## src/rtl/adder_pipe.sv

```systemverilog
// adder_pipe: pipelined add/subtract, one CHUNK-bit carry segment resolved per register stage
module adder_pipe #(
   parameter int WIDTH = 16,
   parameter int CHUNK = 4
) (
   input  logic             clk,
   input  logic             rst,
   input  logic             in_valid,
   output logic             in_ready,
   input  logic [WIDTH-1:0] a,
   input  logic [WIDTH-1:0] b,
   input  logic             cin,
   input  logic             sub,
   output logic             out_valid,
   input  logic             out_ready,
   output logic [WIDTH-1:0] sum,
   output logic             cout,
   output logic             ovf
);
   localparam int STAGES = WIDTH / CHUNK;
   localparam int L = STAGES - 1;
   logic adv;
   assign adv = !out_valid || out_ready;
   assign in_ready = adv;
   for (genvar k = 0; k < STAGES; k++) begin : g
      localparam int REM = WIDTH - k * CHUNK;
      logic [REM-1:0] ax, bx;
      logic [(k+1)*CHUNK-1:0] sn, sr;
      logic cx, vx, cr, vr;
      logic [CHUNK:0] p;
      // Subtraction is folded in at entry: B and carry-in are inverted once, then skewed as-is
      if (k == 0) begin : src
         assign ax = a;
         assign bx = sub ? ~b : b;
         assign cx = sub ? ~cin : cin;
         assign vx = in_valid;
         assign sn = p[CHUNK-1:0];
      end else begin : src
         assign ax = g[k-1].sk.ar;
         assign bx = g[k-1].sk.br;
         assign cx = g[k-1].cr;
         assign vx = g[k-1].vr;
         assign sn = {p[CHUNK-1:0], g[k-1].sr};
      end
      assign p = {1'b0, ax[CHUNK-1:0]} + {1'b0, bx[CHUNK-1:0]} + {{CHUNK{1'b0}}, cx};
      always_ff @(posedge clk)
         if (rst) begin
            sr <= '0;
            cr <= 1'b0;
            vr <= 1'b0;
         end else if (adv) begin
            sr <= sn;
            cr <= p[CHUNK];
            vr <= vx;
         end
      if (k < L) begin : sk
         logic [REM-CHUNK-1:0] ar, br;
         always_ff @(posedge clk)
            if (rst) begin
               ar <= '0;
               br <= '0;
            end else if (adv) begin
               ar <= ax[REM-1:CHUNK];
               br <= bx[REM-1:CHUNK];
            end
      end
   end
   assign out_valid = g[L].vr;
   assign sum = g[L].sr;
   assign cout = g[L].cr;
   always_ff @(posedge clk)
      if (rst) ovf <= 1'b0;
      else if (adv) ovf <= (g[L].ax[CHUNK-1] == g[L].bx[CHUNK-1]) && (g[L].p[CHUNK-1] != g[L].ax[CHUNK-1]);
endmodule

```

## config.mk

```make
export PLATFORM = ihp-sg13g2
export DESIGN_NAME = adder_pipe
export DESIGN_NICKNAME = d
export VERILOG_FILES = /design/src/rtl/adder_pipe.sv
export SDC_FILE = /design/constraint.sdc
export NUM_CORES = 1
export LEC_CHECK = 0
export BUFFER_PORTS_ARGS = -buffer_cell sg13g2_buf_2
export CAP_MARGIN = 40
export CORE_MARGIN = 25
export CORE_UTILIZATION = 60
export DETAILED_ROUTE_END_ITERATION = 10
export GPL_TIMING_DRIVEN = 1
export PLACE_DENSITY = 0.92
export RECOVER_POWER = 100
export SLEW_MARGIN = 40
export SYNTH_ARGS = -nofsm -noshare
export SYNTH_HDL_FRONTEND = slang
export SYNTH_SLANG_ARGS = --single-unit
```

## constraint.sdc

```tcl
create_clock -name clk -period 2.3 [get_ports clk]
set_input_delay 0.46 -clock clk [delete_from_list [all_inputs] [get_ports clk]]
set_output_delay 0.46 -clock clk [all_outputs]
set_load 0.02 [all_outputs]
```

Word-level counts from Yosys, hierarchy flattened:

Cells that the tools add are included.

* muxes and demuxes: 2
* equal/unequal tests: 2
* reductions and logical operators: 3
* $add $sub $neg: 8
* bitwise operators: 2

Operators by type and width (number)
* $add A4 B4 Y5: 4
* $add A5 B1 Y5: 4
* $mux W16: 1
* $not A16 Y16: 1
* $eq A1 B1 Y1: 1
* $logic_and A1 B1 Y1: 1
* $logic_not A1 Y1: 1
* $logic_or A1 B1 Y1: 1
* $mux W1: 1
* $ne A1 B1 Y1: 1
* $not A1 Y1: 1

* input port bits: 38
* output and inout bits: 20
* bits in registers: 97

Longest topological paths before layout:

Gate-level depths: netlist (run 1).

* depth after elaboration: 4
* mapped depth: 8

Least setup slack after synthesis (run 1):

No wires, ideal clock.

* kind: input port to output port
* start point: input port out_ready
* end point: output port in_ready
* path slack: 860 ps
* buffers on the path: 4
* cell stages on the path: 6
* arrival time: 980 ps
* cell sequence: nor2b_1 > buf_2 > inv_1 > buf_2 > buf_8 > buf_2

* cells in the longest elaborated chain, start to end: 1

RTL lines
* from (decl): line 15 `input logic out_ready,`
* $logic_or A1 B1 Y1: line 23 `assign adv = !out_valid || out_ready;`
* to (decl): line 9 `output logic in_ready,`

Every way passes these cells.

Worst setup path after layout (run 1):

* start point: register g[3].vr (netlist: out_valid)
* end point: output port in_ready

* cells in the longest elaborated chain, start to end: 2

RTL lines
* from (decl): line 29 `logic cx, vx, cr, vr;`
* from (signal assigned): line 54 `vr <= vx;`
* $logic_not A1 Y1: line 23
* $logic_or A1 B1 Y1: line 23

Every way passes these cells.

==> results of run 1 <==
==> worst paths after layout <==
path	to	cells past startpoint	slack (ps)
worst max-delay path	in_ready	3	690
worst min-delay path	sum[10]	2	290
worst max register to register	g[0].sk.br[2]	7	810
worst min register to register	sum[10]	2	290
==> worst max-delay path: stages, from the launching register on <==
cell	delay (ps)
dfrbpq_1	190
nor2b_1	250
inv_1	210
buf_1	170
==> area by class of cell <==
type | instances | area, µm²
clock buffers | 17 | 391.9
flip-flops and latches | 97 | 4752
tie cells | 97 | 704.0
repair buffers | 105 | 831.0
multi-input cells | 403 | 3609
fillers | 618 | 3700
inverters | 9 | 48.99
clock inverters | 15 | 81.65
==> layer usage <==
layer / up-vias / global-route usage [%] / share of wire [%]
Metal3: 108 / 10.55 / 39
Metal5: - / 0 / 0
Metal2: 1869 / 21.21 / 57
Metal1: 2149 / - / -
Metal4: 0 / 0.2329 / 3.4
==> through the flow <==
stage / cells / hold WS [ps] / power [mW]
2_1_floorplan: 644 / 266.8 / 2.628
3_5_place_dp: 711 / 286.1 / 2.703
3_3_place_gp: 711 / 278.7 / 2.687
5_1_grt: 743 / 276.2 / 3.780
6_report: 743 / 290.6 / 3.663
4_1_cts: 743 / 293.1 / 3.676
==> synth_stat cells (5+ instances only) <==
master and count:
nand2_1 144, dfrbpq_1 97, a21oi_1 85, nor2_1 49
buf_1 28, nor3_1 26, o21ai_1 24, xnor2_1 22
xor2_1 19, inv_1 9, a21o_1 6, nand2b_1 6
nand3_1 6, buf_8 5
==> flip-flops by register name, summed over array words and instances (netlist names) <==
register and flops:
ovf 1, sum 16, g.sk.br 24, cout 1, g.cr 3, g.vr 3
g.sr 24, g.sk.ar 24, out_valid 1
==> report_power, final <==
group	total (mW)	switching, mW	internal [mW]
combinational	0.245	0.144	0.101
clock	0.977	0.433	0.544
sequential	2.44	0.0428	2.40
total	3.66	0.619	3.04
==> layout by cell type (no fill, tap or decap), types with 2 or more instances in the layout <==
master,n
and3_1,3
tiehi,97
a21o_1,6
xnor2_1,22
o21ai_1,24
inv_1,24
buf_2,38
dfrbpq_1,97
nor2b_1,2
buf_1,67
a21oi_1,85
buf_8,16
nor3_1,26
nor2_1,49
xor2_1,19
nand2b_1,6
a221oi_1,3
nand2_1,144
nand3_1,6
==> kinds of logic (layout without fill, tap and decap cells) <==
logic type             count (synthesis)  count (layout)  share of synthesized area [%]
AND/OR/NAND/NOR                      243             243                          21.38
flip-flops                            97              97                          53.84
buffers and inverters                 47             146                          5.181
XOR/XNOR                              41              41                          6.743
AO/OA/AOI/OAI                        118             118                          12.56
other                                  1              97                        0.08224
multiplexers                           1               1                         0.2056
==> impl_results.md, run 1 <==
- Status: finished, violations left
- Violated checks: fanout limit
- Leak pwr: between 200 and 300 nW
- Clock Latency Late Sink: approximately 340 ps
- DR WL/cell: ~21 µm
- P&R area growth vs syn: 18.05%
- Slew HR: 89.78%
- Root buf cell: buf_4
- Setup TNS: 0 ps
- Crit path capture type: output pin
- H-tree Lvls: 4
- N_taps: 0
- Final worst setup slack: between 600 and 700 ps
- Max-cap violations: 0
- WL Metal2: 8999 µm
- Num rows: 31
- Number of global-route vias before repair: between 4000 and 5000
- Clk_skew: approximately 4.7 ps
- Final Util: between 70 and 80%
- Post-synth cell types: 29
- Peak supply drop: 5.742 mV
- Dpl hpwl: approximately 12000 µm
- Via count: roughly 4100
- Remaining antenna violation count: 0
- PortBufs: 57
- Area contributors post-synth: dfrbpq_1 (54%), nand2_1 (12%), a21oi_1 (8.7%), nor2_1 (4.0%), xnor2_1 (3.6%)
- IO Pins: between 50 and 60
- GR Overflow Total: 0
- CTS tree: done
- CTS Hold Buffers Added: 0
- Fmax: between 600 and 700 MHz
- Cts bufs inserted: 17
- Worst EP required: ~1800 ps
- Yosys warnings: 1
- Post-CTS setup buffer count: 0
- Final hold violations: 0
- Synth area leader: dfrbpq_1
- Final design area excluding fillers: around 10000 µm²
- Pwr per Cell Area: around 350 nW/µm²
- Mapped Area: 8825 µm²
- Metal3 WL: between 6000 and 7000 µm
- Crit path DAT: around 1200 ps
- Die area: a little under 30000 µm²
- Cts repair resizes: 0
- Slew Limit Fails: 0
- Final Net Count: 768
- Critical Path Source: out_valid
- Initial Util: a little over three fifths
- GRT Util Overall: around 7.7%
- Setup-failing EPs final: 0
- Unrepaired setup endpoints after global routing: false
- Chip width: 171.3 µm
- Ys flop type: dfrbpq_1
- CTS Buffer Depth: 2
- Total length of routed wires: about 16000 µm
- Metal4 WL post-DR: around 540 µm
- Core area: 14120 µm²
- DIE HEIGHT: 171.3 µm
- #FFs+latches synth: slightly below 100
- Hold Startpoint: sum[10]
- DRC: 0
- Global-route wire length before repair: approximately 26000 µm
- Max-fanout violation count: 1
- Final critical-path required period: 1612 ps
- Initial antenna violation count: 0
- Reg2reg start: out_valid
- Post-Place Setup Slack: between 500 and 600 ps
- Final worst-path cycle share: 70.10%
- Vias per std cell: between 5 and 6
- Clock sinks: between 90 and 100
- Ant. Diodes: 0
- Dpl cell area: 9983 µm²
- Worst Path Class, Setup: register to output pin
- Syn Inst Count: 548
- Synth top area share: a little over half
- Largest net degree at the start of global routing: 17
- CP Max Fanout: 8
- Worst-Margin Slew: 256.4 ps
- First-pass DRT Iterations: 4
- Gpl congestion: around 0.5
- Syn avg cell area: around 16 µm²
- Fraction of final layout cells with drive strength greater than 1: about 8%
- Seq/Total Area, Yosys: 53.84%
- Initial DRC Count: approximately 370
- Hold crit path type: register to register
- Clk slew on worst S/H paths: 40 ps
- CP Launch Type: register
No activity file was read; power rests on OpenSTA's default activity.
==> inputs of run 2 (changes only) <==
--- a/config.mk
+++ b/config.mk
@@ -8,10 +8,10 @@
 export BUFFER_PORTS_ARGS = -buffer_cell sg13g2_buf_2
 export CAP_MARGIN = 40
 export CORE_MARGIN = 25
-export CORE_UTILIZATION = 60
+export CORE_UTILIZATION = 53
 export DETAILED_ROUTE_END_ITERATION = 10
 export GPL_TIMING_DRIVEN = 1
-export PLACE_DENSITY = 0.92
+export PLACE_DENSITY = 0.86
 export RECOVER_POWER = 100
 export SLEW_MARGIN = 40
 export SYNTH_ARGS = -nofsm -noshare
==> constraint.sdc (replaced) <==
create_clock -name clk -period 1.4 [get_ports clk]
set_input_delay 0.28 -clock clk [delete_from_list [all_inputs] [get_ports clk]]
set_output_delay 0.28 -clock clk [all_outputs]
set_load 0.02 [all_outputs]
==> impl_results.md, run 2 (same netlist as run 1, synthesis figures left out) <==
- Status: finished, violations left
- Violated checks: fanout limit
- Most common cell after layout, fill and taps aside: nand2_1
- Post-Place Setup Slack: ~27 ps
- Worst EP required: ~1600 ps
- Min Hold Slack: about 110 ps
- Fmax: around 790 MHz
- FF/Latch Area: around 4800 µm²
- Core area: approximately 16000 µm²
- Final Util: 65.92%
- Final hold violations: 0
- WL Metal2: 8851 µm
- Crit path capture type: register
- Pwr per Cell Area: between 500 and 600 nW/µm²
- Remaining antenna violation count: 0
- Setup-failing EPs final: 0
- Clock sinks: 97
- Chip width: between 150 and 200 µm
- Uppermost layer routed: Metal4
- Initial antenna violation count: 0
- Hold crit path type: input pin to register
- N_taps: 0
- Largest net degree at the start of global routing: 17
- Max-fanout violation count: 1
- DIE HEIGHT: about 180 µm
- Cts bufs inserted: 17
- Root buf cell: buf_4
- PnR Total Power: 6.006 mW
- PortBufs: 57
- GR Overflow Total: 0
- Final critical-path required period: ~1300 ps
- Peak supply drop: ~11 mV
- Initial DRC Count: 302
- Clk_skew: 5.368 ps
- Total length of routed wires: between 15000 and 20000 µm
- Dpl hpwl: 12040 µm
- Final design area excluding fillers: between 10000 and 15000 µm²
- Slew Limit Fails: 0
- P&R area growth vs syn: 19.41%
- Final Net Count: around 780
- Max-cap violations: 0
- Dpl cell area: between 10000 and 15000 µm²
- CP Max Fanout: 8
- Footprint of the multi-input gates: about 3600 µm²
- Gpl congestion: between 0.4 and 0.5
- Post-CTS setup buffer count: 0
- DRC: 0
- Vias per std cell: 5.411
- Clock Latency Late Sink: 340 ps
- Biggest registers after layout: g.sk.ar x24, g.sk.br x24, g.sr x24
- H-tree Lvls: 4
- First-pass DRT Iterations: 4
- Final worst-path cycle share: between 90% and 100%
- Non-Filler Instances: approximately 750
- Metal3 WL: a little over 6000 µm
- Global-route wire length before repair: between 20000 and 25000 µm
- DR WL/cell: ~21 µm
- Ant. Diodes: 0
- GRT Util Overall: just under 7%
- Fillers: between 700 and 800
- CP Launch Type: register
- Via count: approximately 4000
- Worst-Margin Slew: ~240 ps
- Most frequent cells in the layout: nand2_1 (144), dfrbpq_1 (97), tiehi (97)
- Number of global-route vias before repair: between 4000 and 5000
- Metal4 WL post-DR: 402 µm
- Unrepaired setup endpoints after global routing: false
- CTS tree: done
- Leak pwr: about 390 nW
- Clk slew on worst S/H paths: 40 ps
- IO Pins: just under 60
- Slew HR: 90.58%
- Placed cells: approximately 720
- Fraction of final layout cells with drive strength greater than 1: just under 9%
- Final worst setup slack: between 100 and 150 ps
- Crit path DAT: around 1500 ps
- Die area: 32060 µm²
- Initial Util: 55.20%
- Num rows: 33
- Worst Path Class, Setup: register to register
- Setup TNS: 0 ps
- CTS Hold Buffers Added: 0
- CTS Buffer Depth: 2
==> run 2: per-layer routing <==
layer | up-vias | track usage, %
Metal1 | 2167 | -
Metal4 | 0 | 0
Metal3 | 92 | 9.781
Metal5 | - | 0
Metal2 | 1805 | 18.48
==> run 2: power by group <==
| group | switching [mW] | internal (mW) |
|---|---|---|
| clock network | 0.702 | 0.895 |
| logic | 0.234 | 0.170 |
| registers | 0.0661 | 3.94 |
| total | 1.00 | 5.00 |
==> run 2: repair_timing <==
action                                  CTS  global route
resized for setup                         0             1
endpoints found under the hold margin     0             0
endpoints found under the setup margin    0             1
==> run 2: worst paths after layout <==
check	start	end	slack (ps)	cells past startpoint
worst max-delay path	out_valid	g[2].sr[4]	130	6
worst min-delay path	a[6]	g[0].sk.ar[2]	110	3
worst max register to register	out_valid	g[2].sr[4]	130	6
worst min register to register	sum[2]	sum[2]	290	2
==> run 2: cell type report <==
type                    count  area share, %
clock buffers              17          3.719
clock inverters            15         0.7748
inverters                   9         0.4821
multi-input cells         403          34.25
flip-flops and latches     97          45.09
tie cells                  97          6.680
repair buffers            113          9.005
==> run 2: worst max-delay path: stages, from the launching register on <==
cell	delay, ps
dfrbpq_1	180
nor2b_1	130
buf_1	180
buf_1	210
buf_1	220
nand2_1	110
a21oi_1	100
==> inputs of run 3 (changes only) <==
--- a/config.mk
+++ b/config.mk
@@ -5,11 +5,11 @@
 export SDC_FILE = /design/constraint.sdc
 export NUM_CORES = 1
 export LEC_CHECK = 0
-export BUFFER_PORTS_ARGS = -buffer_cell sg13g2_buf_2
 export CAP_MARGIN = 40
 export CORE_MARGIN = 25
-export CORE_UTILIZATION = 53
+export CORE_UTILIZATION = 56
 export DETAILED_ROUTE_END_ITERATION = 10
+export DONT_BUFFER_PORTS = 1
 export GPL_TIMING_DRIVEN = 1
 export PLACE_DENSITY = 0.86
 export RECOVER_POWER = 100
==> impl_results.md, run 3 (same netlist as run 1, synthesis figures left out) <==
- Non-Filler Instances: 679
- Crit path capture type: output pin
- Global-route wire length before repair: approximately 23000 µm
- CTS Hold Buffers Added: 0
- Peak supply drop: 7.893 mV
- Dpl cell area: 9484 µm²
- Status: finished, violations left
- Worst setup path end: in_ready
- Min Hold Slack: -1.132 ps
- P&R area growth vs syn: 12.89%
- Largest net degree at the start of global routing: 89
- Cts bufs inserted: 17
- Final Net Count: between 700 and 800
- Max-cap violations: 0
- Clock Latency Late Sink: 340 ps
- Final Util: about two thirds
- Pwr per Cell Area: approximately 590 nW/µm²
- Final critical-path required period: approximately 1300 ps
- Slew HR: around 91%
- Gpl congestion: between 0.4 and 0.5
- Fraction of final layout cells with drive strength greater than 1: around 5.3%
- Most common cell after layout, fill and taps aside: nand2_1
- N_taps: 0
- R2r worst-path depth: 7
- Worst EP required: ~1100 ps
- Number of global-route vias before repair: 3726
- Hold crit path type: input pin to register
- Final worst setup slack: about 80 ps
- CP top delay family: buffers and inverters
- H-tree Lvls: 4
- CTS Buffer Depth: 2
- Chip width: 175.5 µm
- Remaining antenna violation count: 0
- Initial DRC Count: roughly 230
- Fmax: between 700 and 800 MHz
- Final worst-path cycle share: 94.30%
- Largest stage delay, worst path: between 200 and 300 ps
- PnR Total Power: between 5 and 6 mW
- Critical Path, Cell by Cell: nor2b_2 -> inv_2 -> buf_4 -> buf_2
- Most frequent cells in the layout: nand2_1 (144), dfrbpq_1 (97), tiehi (97)
- Final design area excluding fillers: 9963 µm²
- Clock sinks: 97
- Slew Limit Fails: 0
- Initial antenna violation count: 0
- Vias per std cell: ~5.5
- CTS tree: done
- Final hold violations: 2
- Core area: between 15000 and 20000 µm²
- GRT Util Overall: 6.435%
- DR WL/cell: around 21 µm
- Max-fanout violation count: 1
- Crit path buf inv count: 3
- DIE HEIGHT: roughly 180 µm
- Setup TNS: 0 ps
- CP max stage cell: dfrbpq_1
- Reg2reg end: g[0].sr[0]
- Leak pwr: about 380 nW
- Clk slew on worst S/H paths: around 40 ps
- Worst Path Class, Setup: register to output pin
- Setup-failing EPs final: 0
- Dpl hpwl: about 11000 µm
- Initial Util: roughly three fifths
- Post-Place Setup Slack: around 120 ps
- Critical Path Source: out_valid
- Crit path depth: 4
- Placed cells: 647
- Via count: around 3700
- Ant. Diodes: 0
- Total length of routed wires: ~14000 µm
- First-pass DRT Iterations: 5
- CP Launch Type: register
- Biggest registers after layout: g.sk.ar x24, g.sk.br x24, g.sr x24
- Die area: approximately 30000 µm²
- Reg2reg start: out_valid
- Root buf cell: buf_4
- Clk_skew: between 4 and 5 ps
- Worst-Margin Slew: ~230 ps
- Num rows: 32
- Setup slack, reg-to-reg: approximately 230 ps
- PortBufs: 0
- GR Overflow Total: 0
- Hold path depth: 1
- DRC: 0
- IO Pins: a little under 60
- CP Max Fanout: 7
- Crit path DAT: roughly 1000 ps
- Violated checks: hold timing, fanout limit
run 3: cell types whose count changed in the layout (fill, tap and decap cells not counted), sizes merged:
cell	delta
buf	-72
run 3: worst min-delay path by stage:
stage | startpoint | end | slack (ps)
6_report | rst | g[0].sr[1] | -1
3_5_place_dp | g[1].sr[3] | g[2].sr[3] | 280
5_1_grt | rst | sum[2] | 2
3_3_place_gp | g[2].vr | out_valid | 280
4_1_cts | rst | g[1].sr[0] | 9
2_1_floorplan | g[0].sr[2] | g[0].sr[2] | 270
run 3: routing by layer:
| layer | GRT usage, % | vias to the layer above | routed length, µm |
|---|---|---|---|
| Metal3 | 9.427 | 71 | 5922 |
| Metal5 | 0 | - | 0 |
| Metal2 | 17.12 | 1631 | 7932 |
| Metal1 | - | 2019 | - |
| Metal4 | 0.05775 | 0 | 334 |
run 3: area by class of cell:
type	instances	area (µm²)
flip-flops and latches	97	4752
tie cells	97	704.0
inverters	9	50.80
repair buffers	41	370.1
fillers	699	5133
multi-input cells	403	3612
clock buffers	17	391.9
clock inverters	15	81.65
run 3: worst reg2reg max path, stage by stage, from the launching register on:
cell and delay, ps:
dfrbpq_1 250, nor2b_2 150, buf_2 100, buf_2 130
buf_2 130, buf_1 140, nand2_1 90, a21oi_1 60
run 3: what timing repair did:
| item | in CTS | in global routing |
|---|---|---|
| setup buffers | 0 | 0 |
| endpoints found under the setup margin | 0 | 1 |
| resized for setup | 0 | 2 |
run 3: where the power goes:
part | internal (mW) | total (mW) | switching, mW
Clock | 0.896 | 1.59 | 0.693
Combinational | 0.133 | 0.298 | 0.165
Sequential | 3.94 | 4.02 | 0.0820
Total | 4.97 | 5.91 | 0.940
